==> config.mk <==
export PLATFORM = asap7
export DESIGN_NAME = router_sync_param_flat
export DESIGN_NICKNAME = d
export VERILOG_FILES = /design/src/rtl/router_sync_param_if.sv /design/src/rtl/router_sync_param.sv /design/src/flat_wrapper.sv
export SDC_FILE = /design/constraint.sdc
export NUM_CORES = 1
export LEC_CHECK = 0
export ABC_AREA = 0
export BUFFER_PORTS_ARGS = -buffer_cell BUFx2_ASAP7_75t_R
export CAP_MARGIN = 20
export CORE_AREA = 1 1 9 9.2
export CORNER = WC
export DETAILED_ROUTE_END_ITERATION = 7
export DIE_AREA = 0 0 10 10.2
export PLACE_DENSITY_LB_ADDON = 0.25
export SLEW_MARGIN = 25
export SYNTH_ARGS = -nofsm -noshare
export SYNTH_HDL_FRONTEND = slang
export SYNTH_SLANG_ARGS = --single-unit
==> constraint.sdc <==
# times in ps, capacitances in fF
create_clock -name clk -period 550 [get_ports clk]
set_clock_uncertainty 10 [all_clocks]
set_input_delay 27.5 -clock clk [delete_from_list [all_inputs] [get_ports clk]]
set_output_delay 27.5 -clock clk [all_outputs]
set_load 1 [all_outputs]
==> src/rtl/router_sync_param_if.sv <==
// Bundle between the router FSM/register stage, the output FIFOs and the sync block.
// The master side drives the request and status inputs. The slave side is the synchroniser.
interface router_sync_param_if #(
  parameter int NUM_CH = 3,
  parameter int ADDR_W = 2
);
  logic [ADDR_W-1:0] data_in;
  logic              detect_add;
  logic              write_enb_reg;
  logic [NUM_CH-1:0] read_enb;
  logic [NUM_CH-1:0] empty;
  logic [NUM_CH-1:0] full;
  logic              timeout_clr;
  logic [NUM_CH-1:0] write_enb;
  logic              fifo_full;
  logic [NUM_CH-1:0] vld_out;
  logic [NUM_CH-1:0] soft_reset;
  logic [NUM_CH-1:0] timeout_sts;
  logic              addr_err;

  modport master (
    output data_in, detect_add, write_enb_reg, read_enb, empty, full, timeout_clr,
    input  write_enb, fifo_full, vld_out, soft_reset, timeout_sts, addr_err
  );
  modport slave (
    input  data_in, detect_add, write_enb_reg, read_enb, empty, full, timeout_clr,
    output write_enb, fifo_full, vld_out, soft_reset, timeout_sts, addr_err
  );
endinterface

==> src/rtl/router_sync_param.sv <==
// Router synchroniser: captures the address, steers the FIFO write enable and muxes the full flag.
// Each channel also has a read-timeout watchdog that pulses soft_reset.
module router_sync_param_wdog #(
  parameter int TIMEOUT    = 30,
  parameter int SRST_PULSE = 1
) (
  input  logic clk,
  input  logic rst,
  input  logic vld,
  input  logic rd,
  input  logic clr,
  output logic soft_reset,
  output logic sts
);
  localparam int CW = $clog2(TIMEOUT + 1);
  localparam int PW = $clog2(SRST_PULSE + 1);

  logic [CW-1:0] cnt;
  logic [PW-1:0] tmr;
  logic          fire;

  assign fire = (tmr == '0) && vld && !rd && (cnt == CW'(TIMEOUT - 1));

  always_ff @(posedge clk) begin
    if (!rst) begin
      cnt        <= '0;
      tmr        <= '0;
      soft_reset <= 1'b0;
      sts        <= 1'b0;
    end else begin
      if (tmr != '0) begin
        // The counter is frozen during the pulse. The pulse drops on the edge that drains the timer.
        tmr        <= tmr - PW'(1);
        soft_reset <= (tmr != PW'(1));
        cnt        <= '0;
      end else if (!vld || rd) begin
        cnt <= '0;
      end else if (fire) begin
        cnt        <= '0;
        tmr        <= PW'(SRST_PULSE);
        soft_reset <= 1'b1;
      end else begin
        cnt <= cnt + CW'(1);
      end
      if (fire)     sts <= 1'b1;
      else if (clr) sts <= 1'b0;
    end
  end
endmodule

module router_sync_param #(
  parameter int NUM_CH     = 3,
  parameter int ADDR_W     = 2,
  parameter int TIMEOUT    = 30,
  parameter int SRST_PULSE = 1
) (
  input logic clk,
  input logic rst,
  router_sync_param_if.slave bus
);
  logic [ADDR_W-1:0] fifo_addr;
  logic              addr_err;
  logic [NUM_CH-1:0] write_enb, we_nxt;
  logic              fifo_full;
  logic [NUM_CH-1:0] srst, sts;

  // Compare against each existing channel so that unused address codes decode to nothing.
  always_comb begin
    we_nxt    = '0;
    fifo_full = 1'b0;
    for (int i = 0; i < NUM_CH; i++) begin
      if (fifo_addr == ADDR_W'(i)) begin
        we_nxt[i] = bus.write_enb_reg;
        fifo_full = bus.full[i];
      end
    end
  end

  always_ff @(posedge clk) begin
    if (!rst) begin
      fifo_addr <= '0;
      addr_err  <= 1'b0;
      write_enb <= '0;
    end else begin
      if (bus.detect_add) begin
        fifo_addr <= bus.data_in;
        addr_err  <= (32'(bus.data_in) >= 32'(NUM_CH));
      end
      write_enb <= we_nxt;
    end
  end

  for (genvar i = 0; i < NUM_CH; i++) begin : g_ch
    router_sync_param_wdog #(.TIMEOUT(TIMEOUT), .SRST_PULSE(SRST_PULSE)) u_wdog (
      .clk        (clk),
      .rst        (rst),
      .vld        (!bus.empty[i]),
      .rd         (bus.read_enb[i]),
      .clr        (bus.timeout_clr),
      .soft_reset (srst[i]),
      .sts        (sts[i])
    );
  end

  assign bus.write_enb   = write_enb;
  assign bus.fifo_full   = fifo_full;
  assign bus.vld_out     = ~bus.empty;
  assign bus.soft_reset  = srst;
  assign bus.timeout_sts = sts;
  assign bus.addr_err    = addr_err;
endmodule

==> src/flat_wrapper.sv <==
// flat-port wrapper written by rule: the top's interface ports become plain ports
module router_sync_param_flat 
#(
  parameter int NUM_CH     = 3,
  parameter int ADDR_W     = 2,
  parameter int TIMEOUT    = 30,
  parameter int SRST_PULSE = 1
)
  (clk, rst, bus_data_in, bus_detect_add, bus_write_enb_reg, bus_read_enb, bus_empty, bus_full, bus_timeout_clr, bus_write_enb, bus_fifo_full, bus_vld_out, bus_soft_reset, bus_timeout_sts, bus_addr_err);
  router_sync_param_if #(.NUM_CH(NUM_CH), .ADDR_W(ADDR_W)) bus_i ();
  input logic clk;
  input logic rst;
  input wire logic [$bits(bus_i.data_in)-1:0] bus_data_in;
  input wire logic [$bits(bus_i.detect_add)-1:0] bus_detect_add;
  input wire logic [$bits(bus_i.write_enb_reg)-1:0] bus_write_enb_reg;
  input wire logic [$bits(bus_i.read_enb)-1:0] bus_read_enb;
  input wire logic [$bits(bus_i.empty)-1:0] bus_empty;
  input wire logic [$bits(bus_i.full)-1:0] bus_full;
  input wire logic [$bits(bus_i.timeout_clr)-1:0] bus_timeout_clr;
  output wire logic [$bits(bus_i.write_enb)-1:0] bus_write_enb;
  output wire logic [$bits(bus_i.fifo_full)-1:0] bus_fifo_full;
  output wire logic [$bits(bus_i.vld_out)-1:0] bus_vld_out;
  output wire logic [$bits(bus_i.soft_reset)-1:0] bus_soft_reset;
  output wire logic [$bits(bus_i.timeout_sts)-1:0] bus_timeout_sts;
  output wire logic [$bits(bus_i.addr_err)-1:0] bus_addr_err;
  assign bus_i.data_in = bus_data_in;
  assign bus_i.detect_add = bus_detect_add;
  assign bus_i.write_enb_reg = bus_write_enb_reg;
  assign bus_i.read_enb = bus_read_enb;
  assign bus_i.empty = bus_empty;
  assign bus_i.full = bus_full;
  assign bus_i.timeout_clr = bus_timeout_clr;
  assign bus_write_enb = bus_i.write_enb;
  assign bus_fifo_full = bus_i.fifo_full;
  assign bus_vld_out = bus_i.vld_out;
  assign bus_soft_reset = bus_i.soft_reset;
  assign bus_timeout_sts = bus_i.timeout_sts;
  assign bus_addr_err = bus_i.addr_err;
  router_sync_param #(.NUM_CH(NUM_CH), .ADDR_W(ADDR_W), .TIMEOUT(TIMEOUT), .SRST_PULSE(SRST_PULSE)) u_core (.clk(clk), .rst(rst), .bus(bus_i));
endmodule
==> asap7_excerpts/config.mk <==
# From asap7/config.mk (excerpt)
# A value set with ?= is a default, which the design's own settings replace.
export DONT_USE_CELLS          = *x1p*_ASAP7* *xp*_ASAP7*
export DONT_USE_CELLS          += SDF* ICG*
export MIN_ROUTING_LAYER       ?= M2
export MIN_CLK_ROUTING_LAYER   ?= M4
export MAX_ROUTING_LAYER       ?= M7
==> asap7_excerpts/tech.lef <==
# From asap7/lef/asap7_tech_1x_201209.lef (excerpt)
LAYER M2
  TYPE ROUTING ;
  DIRECTION HORIZONTAL ;
  WIDTH 0.018 ;
  PITCH 0.045 0.036 ;
END M2
LAYER M3
  TYPE ROUTING ;
  DIRECTION VERTICAL ;
  PITCH 0.036 ;
  WIDTH 0.018 ;
END M3
LAYER M4
  TYPE ROUTING ;
  DIRECTION HORIZONTAL ;
  PITCH 0.048 ;
  WIDTH 0.024 ;
END M4
LAYER M5
  TYPE ROUTING ;
  DIRECTION VERTICAL ;
  PITCH 0.048 ;
  WIDTH 0.024 ;
END M5
LAYER M6
  TYPE ROUTING ;
  DIRECTION HORIZONTAL ;
  PITCH 0.064 ;
  WIDTH 0.032 ;
END M6
LAYER M7
  TYPE ROUTING ;
  DIRECTION VERTICAL ;
  PITCH 0.064 ;
  WIDTH 0.032 ;
  TYPE ROUTING ;
  DIRECTION VERTICAL ;
END M7
# From asap7/lef/asap7sc7p5t_28_R_1x_220121a.lef (excerpt)
SITE asap7sc7p5t
  CLASS CORE ;
  SIZE 0.054 BY 0.270 ;
END asap7sc7p5t
==> asap7_excerpts/setRC.tcl <==
# From asap7/setRC.tcl (excerpt)
# Resistance in kohm and capacitance in fF, per um of wire. Final timing uses extracted values instead.
set_layer_rc -layer M2 -resistance 4.62311E-02 -capacitance 1.84542E-01
set_layer_rc -layer M3 -resistance 3.63251E-02 -capacitance 1.53955E-01
set_layer_rc -layer M4 -resistance 2.03083E-02 -capacitance 1.89434E-01
set_layer_rc -layer M5 -resistance 1.93005E-02 -capacitance 1.71593E-01
set_layer_rc -layer M6 -resistance 1.18619E-02 -capacitance 1.76146E-01
set_layer_rc -layer M7 -resistance 1.25311E-02 -capacitance 1.47030E-01
set_wire_rc -signal -resistance 3.23151E-02 -capacitance 1.73323E-01
set_wire_rc -clock -resistance 5.13971E-02 -capacitance 1.44549E-01
==> asap7_excerpts/cells.lib <==
/* An excerpt, not the whole library; the values are those that the flow read. Cells: for some kinds
   of gate, the type with the most instances after synthesis of the first run. Some cells of the
   worst setup path after layout of the first run are included. Some of that path's arcs have their
   delay table, in full. All files have the units and conditions of the first. Everything else is
   left out. */
/* asap7/lib/NLDM/asap7sc7p5t_INVBUF_RVT_SS_nldm_220122.lib.gz */
library (asap7sc7p5t_INVBUF_RVT_SS_nldm_211120) {
  delay_model : table_lookup;
  capacitive_load_unit (1,ff);
  leakage_power_unit : "1pW";
  time_unit : "1ps";
  voltage_unit : "1V";
  input_threshold_pct_fall : 50;
  input_threshold_pct_rise : 50;
  nom_temperature : 100;
  nom_voltage : 0.63;
  output_threshold_pct_fall : 50;
  output_threshold_pct_rise : 50;
  slew_lower_threshold_pct_fall : 10;
  slew_lower_threshold_pct_rise : 10;
  slew_upper_threshold_pct_fall : 90;
  slew_upper_threshold_pct_rise : 90;
  operating_conditions (PVT_0P63V_100C) {
    process : 1;
    temperature : 100;
    voltage : 0.63;
  }
  lu_table_template (delay_template_7x7_x1) {
    variable_1 : input_net_transition;
    variable_2 : total_output_net_capacitance;
  }
  cell (BUFx2_ASAP7_75t_R) {
    area : 0.0729;
    pin (Y) {
      direction : output;
      function : "A";
      timing () {
        related_pin : "A";
        timing_sense : positive_unate;
        timing_type : combinational;
        cell_fall (delay_template_7x7_x1) {
          index_1 ("5, 10, 20, 40, 80, 160, 320");
          index_2 ("1.44, 2.88, 5.76, 11.52, 23.04, 46.08, 92.16");
          values ( \
            "27.6902, 32.3373, 40.2369, 54.6986, 82.7959, 138.678, 250.223", \
            "29.3422, 33.9744, 41.8852, 56.3616, 84.4575, 140.361, 251.908", \
            "32.9584, 37.607, 45.5072, 60.0092, 88.1342, 144.035, 255.588", \
            "39.9892, 44.6455, 52.5143, 66.8659, 94.9252, 150.788, 262.339", \
            "51.0861, 56.051, 64.2226, 78.8034, 106.827, 162.144, 273.686", \
            "65.5947, 71.0918, 79.6918, 94.6481, 122.853, 178.479, 288.892", \
            "84.2326, 90.3932, 99.7744, 115.247, 143.56, 199.475, 310.949" \
          );
        }
      }
    }
    pin (A) {
      direction : input;
      capacitance : 0.5065;
    }
  }
  cell (INVx1_ASAP7_75t_R) {
    area : 0.04374;
    leakage_power () {
      value : 707.158;
    }
    pin (Y) {
      direction : output;
      function : "!A";
    }
    pin (A) {
      direction : input;
      capacitance : 0.578766;
    }
  }
}
/* asap7/lib/NLDM/asap7sc7p5t_SEQ_RVT_SS_nldm_220123.lib */
library (asap7sc7p5t_SEQ_RVT_SS_nldm_220123) {
  lu_table_template (delay_template_7x7) {
    variable_1 : input_net_transition;
    variable_2 : total_output_net_capacitance;
  }
  cell (DFFHQNx1_ASAP7_75t_R) {
    area : 0.2916;
    leakage_power () {
      value : 3148.24;
    }
    pin (QN) {
      direction : output;
      function : "IQN";
      timing () {
        related_pin : "CLK";
        timing_sense : non_unate;
        timing_type : rising_edge;
        cell_fall (delay_template_7x7) {
          index_1 ("5, 10, 20, 40, 80, 160, 320");
          index_2 ("0.72, 1.44, 2.88, 5.76, 11.52, 23.04, 46.08");
          values ( \
            "68.9433, 77.2515, 90.3294, 109.369, 140.568, 197.644, 309.42", \
            "70.7562, 79.0601, 92.1511, 111.196, 142.39, 199.458, 311.233", \
            "74.375, 82.6789, 95.7604, 114.813, 145.952, 203.077, 314.854", \
            "81.2066, 89.5065, 102.591, 121.647, 152.842, 209.916, 321.694", \
            "91.8459, 100.137, 113.216, 132.27, 163.476, 220.554, 332.333", \
            "106.723, 115.02, 128.135, 147.19, 178.431, 235.508, 347.295", \
            "127.73, 135.986, 149.019, 168.13, 199.333, 256.593, 368.331" \
          );
        }
      }
    }
    pin (CLK) {
      direction : input;
      capacitance : 0.446638;
    }
    pin (D) {
      direction : input;
      capacitance : 0.524726;
    }
    ff (IQN,IQNN) {
      clocked_on : "CLK";
      next_state : "!D";
    }
  }
}
/* asap7/lib/NLDM/asap7sc7p5t_SIMPLE_RVT_SS_nldm_211120.lib.gz */
library (asap7sc7p5t_SIMPLE_RVT_SS_nldm_211120) {
  cell (OR3x1_ASAP7_75t_R) {
    area : 0.08748;
    leakage_power () {
      value : 1201.74;
    }
    pin (Y) {
      direction : output;
      function : "(A) + (B) + (C)";
    }
    pin (A) {
      direction : input;
      capacitance : 0.549179;
    }
    pin (B) {
      direction : input;
      capacitance : 0.510903;
    }
    pin (C) {
      direction : input;
      capacitance : 0.511424;
    }
  }
}
## Word level (Yosys, flattened, before mapping)

Cells that the tools add are included.

| word-level totals | value |
|---|---|
| bits in registers | 30 |
| bits of input ports | 16 |
| output and inout bits | 14 |
| logic and storage cells | 96 |

| operators by class | value |
|---|---|
| $add $sub $neg | 6 |
| $lt $le $gt $ge | 1 |
| equal/unequal tests | 8 |
| muxes and demuxes | 25 |
| bitwise gates (word level) | 5 |
| reductions and logical operators | 34 |

Operators with widths:

| kind | number |
|---|---|
| $mux 1 | 25 |
| $add 5x1->5 const B | 3 |
| $eq 5x5->1 const B | 3 |
| $reduce_and 2->1 | 6 |
| $reduce_bool 2->1 | 6 |
| $reduce_or 4->1 | 3 |
| $logic_and 1x1->1 | 9 |
| $logic_not 1->1 | 6 |
| $ne 2x2->1 const B | 3 |
| $not 1->1 | 4 |
| $logic_or 1x1->1 | 3 |
| $not 3->3 | 1 |
| $sub 1x1->1 const B | 3 |
| $eq 2x1->1 const B | 1 |
| $eq 2x2->1 const B | 1 |
| $ge 2x2->1 const B | 1 |
| $logic_not 2->1 | 1 |

## Longest topological paths before layout

Gate-level depths: netlist of the first run.

| depth | value |
|---|---|
| word-level depth | 7 |
| gate-level depth with buffers | 4 |
| mapped depth without buffers | 3 |

## By module

Synthesis of the first run repeated with hierarchy kept, for this count alone.

| second synthesis, totals | value |
|---|---|
| cells, all modules | 135 |
| area, all modules | 18.560 um2 |

By module, submodules not included:

| module | instances | cells each | area an instance (um2) | seq. area each (um2) |
|---|---|---|---|---|
| router_sync_param_wdog | 3 | 34 | 4.884 | 2.333 |
| router_sync_param | 1 | 33 | 3.907 | 1.750 |

## Worst setup path after synthesis of the first run

Ideal clock, no wire load.

| timing | value |
|---|---|
| path kind | register -> register |
| start point | register u_core.g_ch[2].u_wdog.cnt[0] |
| end point | register u_core.g_ch[2].u_wdog.soft_reset |
| setup time | 29.8 ps |
| arrival | 252.8 ps |
| required time | 510.2 ps |
| path slack | 257.3 ps |
| stages on the path, launching flop included | 4 |
| buffers on the path | 0 |
| period minus slack after synthesis | 292.7 ps |
| cell sequence | DFFHQNx1 OR3x1 OR3x2 OAI22x1 |

| between the ends | value |
|---|---|
| longest elaborated chain between the ends | 4 |

Ends and longest elaborated chain:

| item | RTL line | source |
|---|---|---|
| start: declaration | router_sync_param.sv:18 | `logic [CW-1:0] cnt;` |
| start signal: assignment | router_sync_param.sv:43 | `cnt <= cnt + CW'(1);` |
| $eq 5x5->1 | router_sync_param.sv:22 | `assign fire = (tmr == '0) && vld && !rd && (cnt == CW'(TIMEOUT - 1));` |
| $logic_and 1x1->1 | router_sync_param.sv:22 |  |
| $reduce_bool 2->1 (no line) | - |  |
| $reduce_and 2->1 (no line) | - |  |
| end signal: assignment | router_sync_param.sv:34 | `soft_reset <= (tmr != PW'(1));` |
| end: declaration | router_sync_param.sv:12 | `output logic soft_reset,` |

Every way passes these cells.
A chain may end at the register's enable or synchronous reset.

## Final worst setup path of the first run

| timing | value |
|---|---|
| start point | register u_core.fifo_addr[1] |
| end point | output bus_fifo_full |

| between the ends | value |
|---|---|
| longest elaborated chain between the ends | 4 |
| elaborated cells on any way between the ends | 6 |
| classes of those cells | 2 x eq/ne; 3 x mux; 1 x reduce/logical |

Ends and longest elaborated chain:

| item | RTL line | source |
|---|---|---|
| start: declaration | router_sync_param.sv:61 | `logic [ADDR_W-1:0] fifo_addr;` |
| start signal: assignment | router_sync_param.sv:86 | `fifo_addr <= bus.data_in;` |
| $logic_not 2->1 | router_sync_param.sv:72 | `if (fifo_addr == ADDR_W'(i)) begin` |
| $mux 1 (2 in series) | router_sync_param.sv:72 |  |
| $mux 1 * | router_sync_param.sv:72 |  |
| end: declaration | flat_wrapper.sv:21 | `output wire logic [$bits(bus_i.fifo_full)-1:0] bus_fifo_full;` |

Mark *: on every way between the ends. The rest lies on a longest branch, timed or not.

## The excerpt's cells in the synthesized netlist of the first run

Cells by type:

| cell | number | area (um2) |
|---|---|---|
| DFFHQNx1 | 30 | 8.748 |
| INVx1 | 27 | 1.181 |
| OR3x1 | 12 | 1.050 |
| BUFx2 | 11 | 0.802 |
| other types (16) | 61 | 6.678 |
| all cells | 141 | 18.458 |

## Cell delays on the worst setup path of the routed design of the first run

Extracted parasitics: loads include the wires, and delays are computed at the effective capacitance, not at the whole load.

| launch | value |
|---|---|
| path kind | register -> output |
| launch clock arrival | 72.3 ps |

Arc by arc:

| cell | timing arc | transitions | wire delay to the input (ps) | slew at the input (ps) | fanout | output load (fF) | cell delay (ps) | arrival at the output (ps) |
|---|---|---|---|---|---|---|---|---|
| DFFHQNx1 | CLK to QN | rise to fall | 0.0 | 43.2 | 5 | 2.81 | 102.7 | 175.1 |
| AND2x2 | A to Y | fall to fall | 0.1 | 54.5 | 1 | 0.58 | 43.8 | 219.0 |
| AO21x1 | B to Y | fall to fall | 0.0 | 12.5 | 1 | 0.59 | 32.3 | 251.3 |
| AO21x1 | A2 to Y | fall to fall | 0.0 | 14.0 | 1 | 0.57 | 30.0 | 281.4 |
| BUFx2 | A to Y | fall to fall | 0.0 | 14.4 | 1 | 1.22 | 30.2 | 311.6 |

| end of the path | value |
|---|---|
| arrival | 311.7 ps |
| required time | 512.5 ps |
| path slack | 200.8 ps |

==> results_dict.tcl, run 1 <==
set metrics [dict create \
    yosysSeqAreaShare_pct 47.4 \
    vdd_drop_max_uv 803 \
    status "complete, no violations" \
    ant_nets 0 \
    cts_num_sinks 30 \
    ys_ff_latch 30 \
    hold_violations 0 \
    largest-register "u_core.g_ch.u_wdog.cnt" \
    cts_tree "done" \
    num_io_pins 30 \
    wl_m2_microns 134 \
    wl_microns 300 \
    wl_m3_microns 120 \
    die_area_sq_um 102 \
    grt_pass1_vias 1190 \
    clkLatencyLatePin_ps 73 \
    cp.required_ps 513 \
    first_pass_iters 2 \
    final_common_cell "BUFx2" \
    yosys_warnings 1 \
    worst_pin_slew_ps 83.5 \
    start_util_pct 28.7 \
    crit_path_start_kind "register" \
    totalPowerFinal_mw 0.0923 \
    port_buffers 29 \
    cap_viol_max_count 0 \
    post-route-period-util_pct 63.5 \
    syn_to_final_growth_pct 25.5 \
    m4_length_microns 25 \
    postCtsSetupRepairBufs 0 \
    power_leakage_nw 270 \
    die_y_microns 10.2 \
    clk_path_buf_depth 2 \
    nFillCells 323 \
    cpMostUsedCell "AO21x1" \
    gr-total-overflow 0 \
    drt_iter0_markers 9 \
    cts-htree-levels 2 \
    endpoint_kind "output pin" \
    grt_use_total_pct 4.03 \
    rrSetupSlack_ps 242 \
    grt_pass1_wl_microns 510 \
    crit_chain "AND2x2 > AO21x1 > AO21x1 > BUFx2" \
    fp.dieW_microns 10 \
    numCtsBuffers 5 \
    place_hpwl_microns 229 \
    gp_congestion 0.490 \
    clk_pin_slew_ps 44 \
    yosysUniqueCellTypes 20 \
    max_stage_delay_ps 103 \
    drcViolationCount 0 \
    slew_headroom_pct 73.9 \
    final_layout_size_suffix_gt1_share_pct 42.2 \
    crit_path_top_delay_cell "DFFHQNx1" \
    grt_max_degree 14 \
    finalSetupTns_ps 0 \
    synthCells 141 \
    diodes 0 \
    final_max_slew_viol_count 0 \
    synth_fp_nets 157 \
    cp.arrival_ps 312 \
    viasPerCell 5.07 \
    mostFrequentLayoutCells "BUFx2 (48), DFFHQNx1 (30), INVx1 (27)" \
    coreArea_sq_um 64.3 \
    fmax_ghz 2.86 \
    power_density_nw_per_um2 3980 \
    min_period_ps 349 \
    largest_reg_flops 15 \
    post_drt_wl_per_cell_microns 1.25 \
    hold_class "input pin to register" \
    cts_root_buffer "BUFx2" \
    critical_path_class "register to output pin" \
    rows 30 \
    setup_violations 0 \
    syn_avg_cell_area_sq_um 0.131 \
    vias 1216 \
    rsz0062_at_grt "no" \
    syn_area_sq_um 18.5 \
    cp_max_fo 5 \
    nNetsFinal 195 \
]
-- final timing paths --
kind | startpoint | endpoint | cells after the start
max | u_core.fifo_addr[1] | bus_fifo_full | 4
min | bus_read_enb[1] | u_core.g_ch[1].u_wdog.sts | 3
max reg2reg | u_core.g_ch[1].u_wdog.cnt[0] | u_core.g_ch[1].u_wdog.soft_reset | 3
min reg2reg | u_core.g_ch[2].u_wdog.soft_reset | u_core.g_ch[2].u_wdog.soft_reset | 1
-- what timing repair did --
action | CTS | global route
endpoints found under the hold margin | 17 | 0
hold buffers | 14 | 0
gates resized for setup | 0 | 0
endpoints found under the setup margin | 0 | 0
-- stage by stage --
stage               util (%)  setup slack [ps]  instance area (sq um)  instances  hold slack [ps]
floorplan                  -               257                   18.5        141             23.4
global placement        33.3               252                   21.4        218             55.7
detailed placement      33.3               247                   21.4        218             56.1
CTS                     36.0               196                   23.2        240            0.238
global route            36.0               185                   23.2        240           0.0755
finish                  36.0               201                   23.2        240             2.25
-- cells in the mapped netlist --
cell / number / share of area [%]
OA21x2: 1 / 0.55
BUFx3: 1 / 0.47
NAND2x1: 9 / 4.3
OAI21x1: 3 / 1.9
AND3x1: 2 / 0.95
XOR2x2: 6 / 5.2
NOR2x1: 4 / 1.9
AO21x1: 2 / 0.95
AND4x2: 3 / 1.9
OAI22x1: 6 / 4.7
INVx1: 27 / 6.4
OA211x2: 2 / 1.3
OR3x1: 12 / 5.7
DFFHQNx1: 30 / 47
OR3x2: 3 / 1.7
BUFx2: 11 / 4.3
AND3x2: 6 / 3.3
AOI21x1: 3 / 1.9
AND4x1: 6 / 3.3
AND2x2: 4 / 1.9
-- layout make-up --
cell class	instances	area (sq um)	area share (%)
Inverter	27	1.18	5.10
Timing Repair Buffer	43	3.13	13.5
Clock buffer	8	0.714	3.08
Sequential cell	30	8.75	37.8
Multi-Input combinational cell	72	7.64	33.0
Tap cell	60	1.75	7.55
-- layer usage --
metal  up-vias  track usage (%)  share of wire [%]
M5           0             2.14                6.0
M2         624             8.29                 45
M7           -                0                  0
M1         525                -                  -
M4          17             2.32                8.3
M6           0                0                  0
M3          50             7.17                 40
-- worst max-delay path, delay by kind of cell (launching register included) --
kind                   cells  cell delay (ps)
buffers and inverters      1               30
AO/OA/AOI/OAI              2               62
flip-flops                 1              103
AND/OR/NAND/NOR            1               44
-- power by group --
group | switching [mW] | internal [mW]
Sequential | 0.000744 | 0.0513
Combinational | 0.00363 | 0.00456
Clock | 0.0168 | 0.0149
Total | 0.0212 | 0.0708
-- logic make-up after synthesis --
logic type / after synthesis / share of synthesized area (%)
DFF: 30 / 47.4
buffers and inverters: 39 / 11.2
and+or+nand+nor: 49 / 24.9
AOI/OAI and AO/OA: 17 / 11.3
xor gates and xnor gates: 6 / 5.21
No activity file was read; power rests on OpenSTA's default activity.
==> inputs of run 2 (changes only) <==
--- a/config.mk
+++ b/config.mk
@@ -5,13 +5,13 @@
 export SDC_FILE = /design/constraint.sdc
 export NUM_CORES = 1
 export LEC_CHECK = 0
-export ABC_AREA = 0
+export ABC_AREA = 1
 export BUFFER_PORTS_ARGS = -buffer_cell BUFx2_ASAP7_75t_R
 export CAP_MARGIN = 20
-export CORE_AREA = 1 1 9 9.2
+export CORE_AREA = 1 1 9.4 9.6
 export CORNER = WC
 export DETAILED_ROUTE_END_ITERATION = 7
-export DIE_AREA = 0 0 10 10.2
+export DIE_AREA = 0 0 10.4 10.6
 export PLACE_DENSITY_LB_ADDON = 0.25
 export SLEW_MARGIN = 25
 export SYNTH_ARGS = -nofsm -noshare
==> constraint.sdc (replaced) <==
# times in ps, capacitances in fF
create_clock -name clk -period 325 [get_ports clk]
set_clock_uncertainty 10 [all_clocks]
set_input_delay 16.25 -clock clk [delete_from_list [all_inputs] [get_ports clk]]
set_output_delay 16.25 -clock clk [all_outputs]
set_load 1 [all_outputs]
==> run 2 against run 1 <==
  * The run now ends with setup timing unresolved
  * Final cell count grew 13%
  * Via count shrank 0.49%
  * Global-route usage down 0.55 points
  * Register-to-register slack got worse by 230 ps
  * Die area grew 8.1%
  * Synthesized area up 10%
  * Total power grew 60%
  * First-iteration DRC count rose by 130%
  * Hold slack improved by 2.8 ps
  * Clock-buffer cell count fell by 1
  * Utilization grew 0.35 points
  * Cell area rose by 10%
  * Highest routed layer unchanged
==> results_dict.tcl, run 2 <==
set metrics [dict create \
    wl_m2_microns 119 \
    worst_pin_slew_ps 89.1 \
    syn_to_final_growth_pct 25.6 \
    rows 31 \
    drt_iter0_markers 21 \
    placed_cell_area_sq_um 23.5 \
    gr-total-overflow 0 \
    m4_length_microns 18 \
    dp_cells 243 \
    min_period_ps 328 \
    hold_violations 0 \
    port_buffers 29 \
    mostFrequentLayoutCells "BUFx2 (56), NOR2x1 (30), DFFHQNx1 (30)" \
    vias 1210 \
    synthTopCellsByArea "DFFHQNx1 (43%), NOR2x1 (13%), NAND2x1 (6.5%), OAI21x1 (6.3%), INVx1 (6.0%)" \
    finalSetupTns_ps -3.49 \
    power_leakage_nw 301 \
    die_area_sq_um 110 \
    power_density_nw_per_um2 5780 \
    grt_pass1_vias 1244 \
    vdd_drop_max_uv 1020 \
    hold_slack_ps 5.09 \
    post_synth_most_frequent_cells "DFFHQNx1 (30), NOR2x1 (30), INVx1 (28), NAND2x1 (15), OAI21x1 (11)" \
    yosysUniqueCellTypes 20 \
    wl_m3_microns 123 \
    nNetsFinal 224 \
    rsz0062_at_grt "yes" \
    syn_area_sq_um 20.3 \
    num_io_pins 30 \
    yosysSeqAreaShare_pct 43.1 \
    cp.required_ps 299 \
    cts-htree-levels 2 \
    synthCells 161 \
    final_max_slew_viol_count 0 \
    yosys_most_used_dff "DFFHQNx1" \
    cap_viol_max_count 0 \
    cts_num_sinks 30 \
    post_drt_wl_per_cell_microns 1.05 \
    totalPowerFinal_mw 0.147 \
    nFillCells 346 \
    endpoint_kind "output pin" \
    ant_nets 0 \
    fin_ws_ps -3.49 \
    numCtsBuffers 5 \
    fp.dieW_microns 10.4 \
    fmax_ghz 3.04 \
    final_layout_size_suffix_gt1_share_pct 41.3 \
    setup_violations 1 \
    grt_use_total_pct 3.48 \
    largest_reg_flops 15 \
    first_pass_iters 2 \
    start_util_pct 29.0 \
    grt_pass1_wl_microns 489 \
    synth_top_area_share_pct 43.1 \
    crit_chain "INVx1 > AND3x1 > OR3x1 > BUFx3" \
    cp_max_fo 5 \
    final_cells 270 \
    final_common_cell "BUFx2" \
    async_flop_share_pct 0 \
    synth_area_leader_cell "DFFHQNx1" \
    largest-register "u_core.g_ch.u_wdog.cnt" \
    place_hpwl_microns 222 \
    yosys_warnings 1 \
    status "complete, but fails checks" \
    ys_ff_latch 30 \
    viasPerCell 4.48 \
    clk_pin_slew_ps 40 \
    slew_headroom_pct 72.1 \
    drcViolationCount 0 \
    die_y_microns 10.6 \
    post-route-period-util_pct 101 \
    crit_path_start_kind "register" \
    hold_class "input pin to register" \
    clk_path_buf_depth 2 \
    pre_cts_slack_ps 53.4 \
    critical_path_class "register to output pin" \
    clkLatencyLatePin_ps 71 \
    cts_tree "done" \
    syn_avg_cell_area_sq_um 0.126 \
    crit_path_top_delay_cell "DFFHQNx1" \
    coreArea_sq_um 70.1 \
    violations "setup timing" \
    cts_root_buffer "BUFx2" \
    synth_fp_nets 177 \
    diodes 0 \
    max_stage_delay_ps 103 \
    fin_area_sq_um 25.5 \
    grt_max_degree 11 \
    cp.arrival_ps 302 \
    gp_congestion 0.487 \
    utilization_pct 36.4 \
    wl_microns 283 \
]
[run 2: metal layers]
layer	vias up	track usage [%]	part of all wire [%]
M2	568	7.04	42
M5	0	1.62	7.4
M7	-	0	0
M1	566	-	-
M6	0	0	0
M4	27	1.78	6.4
M3	49	6.66	43
[run 2: layout make-up]
class	instances	area (sq um)	area share [%]
sequential	30	8.75	34.3
clock buffer	7	0.510	2.00
tap	62	1.81	7.09
inverter	29	1.30	5.09
multi-input combinational	92	9.46	37.1
timing repair buffer	50	3.66	14.4
[run 2: what timing repair did]
action,4_1_cts,5_1_grt
pin swaps,1,1
endpoints found under the setup margin,1,1
resized for setup,2,0
hold buffers,13,0
endpoints found under the hold margin,9,0
setup buffers,7,0
[run 2: logic make-up after synthesis]
kind of cell	Yosys count	synth area share [%]
buffers and inverters	39	10.3
and+or+nand+nor	69	32.0
AOI/OAI and AO/OA	15	8.33
xor gates and xnor gates	8	6.32
DFF	30	43.1
[run 2: worst paths after layout]
kind | depth (start not counted) | to | slack [ps] | start
min | 5 | u_core.g_ch[2].u_wdog.soft_reset | 5 | bus_read_enb[2]
min reg2reg | 2 | u_core.g_ch[0].u_wdog.sts | 86 | u_core.g_ch[0].u_wdog.sts
max reg2reg | 6 | u_core.bus.write_enb[1] | 15 | u_core.fifo_addr[0]
max | 4 | bus_fifo_full | -3 | u_core.fifo_addr[0]
[run 2: power breakdown]
part / total, mW / leakage [nW] / switching (mW) / internal (mW)
Combinational: 0.0167 / 217 / 0.00717 / 0.00929
Clock: 0.0426 / 6.60 / 0.0257 / 0.0169
Sequential: 0.0881 / 76.7 / 0.00110 / 0.0869
Total: 0.147 / 301 / 0.0340 / 0.113
[run 2: worst max-delay path: cells and delay by family, from the launching register on]
family | cells | cell delay (ps)
flops | 1 | 103
buf+inv | 2 | 57
simple gates | 2 | 71
==> inputs of run 3 (changes only) <==
--- a/config.mk
+++ b/config.mk
@@ -8,10 +8,10 @@
 export ABC_AREA = 1
 export BUFFER_PORTS_ARGS = -buffer_cell BUFx2_ASAP7_75t_R
 export CAP_MARGIN = 20
-export CORE_AREA = 1 1 9.4 9.6
+export CORE_AREA = 1 1 10.2 10.4
 export CORNER = WC
 export DETAILED_ROUTE_END_ITERATION = 7
-export DIE_AREA = 0 0 10.4 10.6
+export DIE_AREA = 0 0 11.2 11.4
 export PLACE_DENSITY_LB_ADDON = 0.25
 export SLEW_MARGIN = 25
 export SYNTH_ARGS = -nofsm -noshare
==> run 3 against run 2 <==
  * The flow still finishes with violations (setup timing)
  * Largest power group unchanged
  * Clock power up 49%
  * Sequential share of layout area is 0.58 points lower
  * Largest cell class unchanged
  * Utilization shrank 5.4 points
  * Combinational power down 2%
==> results_dict.tcl, run 3 (same netlist as run 2, synthesis figures left out) <==
set metrics [dict create \
    status "complete, but fails checks" \
    violations "setup timing" \
    cts_num_sinks 30 \
    diodes 0 \
    drcViolationCount 0 \
    grt_pass1_wl_microns 482 \
    die_area_sq_um 128 \
    ant_nets 0 \
    cap_viol_max_count 0 \
    place_hpwl_microns 214 \
    rows 34 \
    vias 1199 \
    rrSetupSlack_ps 52 \
    mostFrequentLayoutCells "BUFx2 (53), NOR2x1 (30), DFFHQNx1 (30)" \
    syn_to_final_growth_pct 27.7 \
    final_layout_size_suffix_gt1_share_pct 41.3 \
    die_y_microns 11.4 \
    finalSetupTns_ps -3.49 \
    switchingPower_mw 0.0382 \
    seqPwrFrac_pct 52.4 \
    final_common_cell "BUFx2" \
    cp_max_fo 5 \
    gp_congestion 0.488 \
    hold_violations 0 \
    first_pass_iters 2 \
    power_leakage_nw 307 \
    numCtsBuffers 5 \
    nNetsFinal 223 \
    largest_reg_flops 15 \
    cts-htree-levels 2 \
    num_io_pins 30 \
    pre_cts_slack_ps 52.7 \
    min_period_ps 328 \
    startpoint "u_core.fifo_addr[0]" \
    grt_pass1_vias 1234 \
    post_drt_wl_per_cell_microns 0.986 \
    setup_violations 1 \
    pwr-share-clk_pct 37.8 \
    multiInputGateArea_sq_um 9.46 \
    hold_depth 5 \
    power_frac_comb_pct 9.7 \
    fin_ws_ps -3.49 \
    cell_internal_pwr_mw 0.129 \
    clkLatencyLatePin_ps 76 \
    r2r-end "u_core.g_ch[0].u_wdog.cnt[4]" \
    viasPerCell 4.34 \
    rsz0062_at_grt "yes" \
    hold_end "u_core.g_ch[0].u_wdog.cnt[1]" \
    hold_class "input pin to register" \
    clk_path_buf_depth 2 \
    fin_area_sq_um 25.9 \
    start_util_pct 24.2 \
    nFillCells 399 \
    fp.dieW_microns 11.2 \
    crit_path_start_kind "register" \
    port_buffers 29 \
    cts_root_buffer "BUFx2" \
    utilization_pct 30.9 \
    cp.arrival_ps 302 \
    wl_microns 272 \
    switching_share_pct 22.8 \
    power_density_nw_per_um2 6470 \
    critical_path_class "register to output pin" \
    worstHoldStart "bus_read_enb[0]" \
    cp.required_ps 299 \
    regArea_sq_um 8.75 \
    vdd_drop_max_uv 1760 \
    gr-total-overflow 0 \
    reg2reg_depth 4 \
    slew_headroom_pct 71.8 \
    clk_pin_slew_ps 48 \
    worst_pin_slew_ps 90.3 \
    drt_iter0_markers 13 \
    placed_cell_area_sq_um 23.7 \
    grt_max_degree 11 \
    largest-register "u_core.g_ch.u_wdog.cnt" \
    grt_use_total_pct 2.89 \
    post-route-period-util_pct 101 \
    coreArea_sq_um 83.8 \
    crit-reg2reg-launch "u_core.g_ch[0].u_wdog.cnt[1]" \
    fmax_ghz 3.04 \
    cts_tree "done" \
    endpoint_kind "output pin" \
    final_max_slew_viol_count 0 \
]
run 3: cell count changes in the layout (fill, tap and decap cells not counted):
cell / change
INVx3: +1
BUFx10: +2
BUFx2: -3
run 3: worst max-delay path by stage:
stage	endpoint	slack, ps	cells after the start
after global routing	bus_fifo_full	-22	4
after CTS	bus_fifo_full	-4	4
after floorplan	u_core.g_ch[2].u_wdog.cnt[0]	58	4
after detailed placement	u_core.g_ch[2].u_wdog.cnt[1]	53	4
final	bus_fifo_full	-3	4
after global placement	u_core.g_ch[2].u_wdog.cnt[2]	54	4
run 3: power by group through the flow:
stage                     combinational, mW  clock [mW]  sequential [mW]
after global placement               0.0133           0           0.0917
after floorplan                     0.00920           0           0.0916
after CTS                            0.0163      0.0653           0.0879
final                                0.0163      0.0634           0.0880
after global routing                 0.0174      0.0677           0.0880
after detailed placement             0.0133           0           0.0917
run 3: timing repair:
item                                   in CTS  in global routing
endpoints found under the hold margin      12                  0
setup buffers                               3                  1
resized for setup                           2                  0
hold buffers                               15                  0
setup endpoints to repair                   1                  1
pin swaps                                   1                  1
run 3: worst max-delay path, stage by stage (launching register included):
cell and delay, ps:
DFFHQNx1 106, INVx1 26, AND3x1 27, OR3x1 41
BUFx3 28
run 3: area by class of cell:
class | instances | area share [%]
multi-input combinational | 92 | 36.5
sequential | 30 | 33.7
timing repair buffer | 49 | 13.8
tap | 68 | 7.65
clock inverter | 1 | 0.281
inverter | 29 | 5.01
clock buffer | 7 | 2.98
run 3: stage by stage:
stage	power [mW]	cells	hold slack, ps
final	0.168	276	1.64
after global routing	0.173	276	0.289
after CTS	0.170	275	1.53
after detailed placement	0.105	249	46.0
after global placement	0.105	249	46.2
after floorplan	0.101	161	14.2
run 3: metal layers:
layer	track usage, %	vias up	wire length (microns)
M7	0	-	0
M5	1.11	0	14
M4	1.91	20	20
M2	6.11	575	119
M6	0	0	0
M1	-	565	-
M3	5.19	39	118
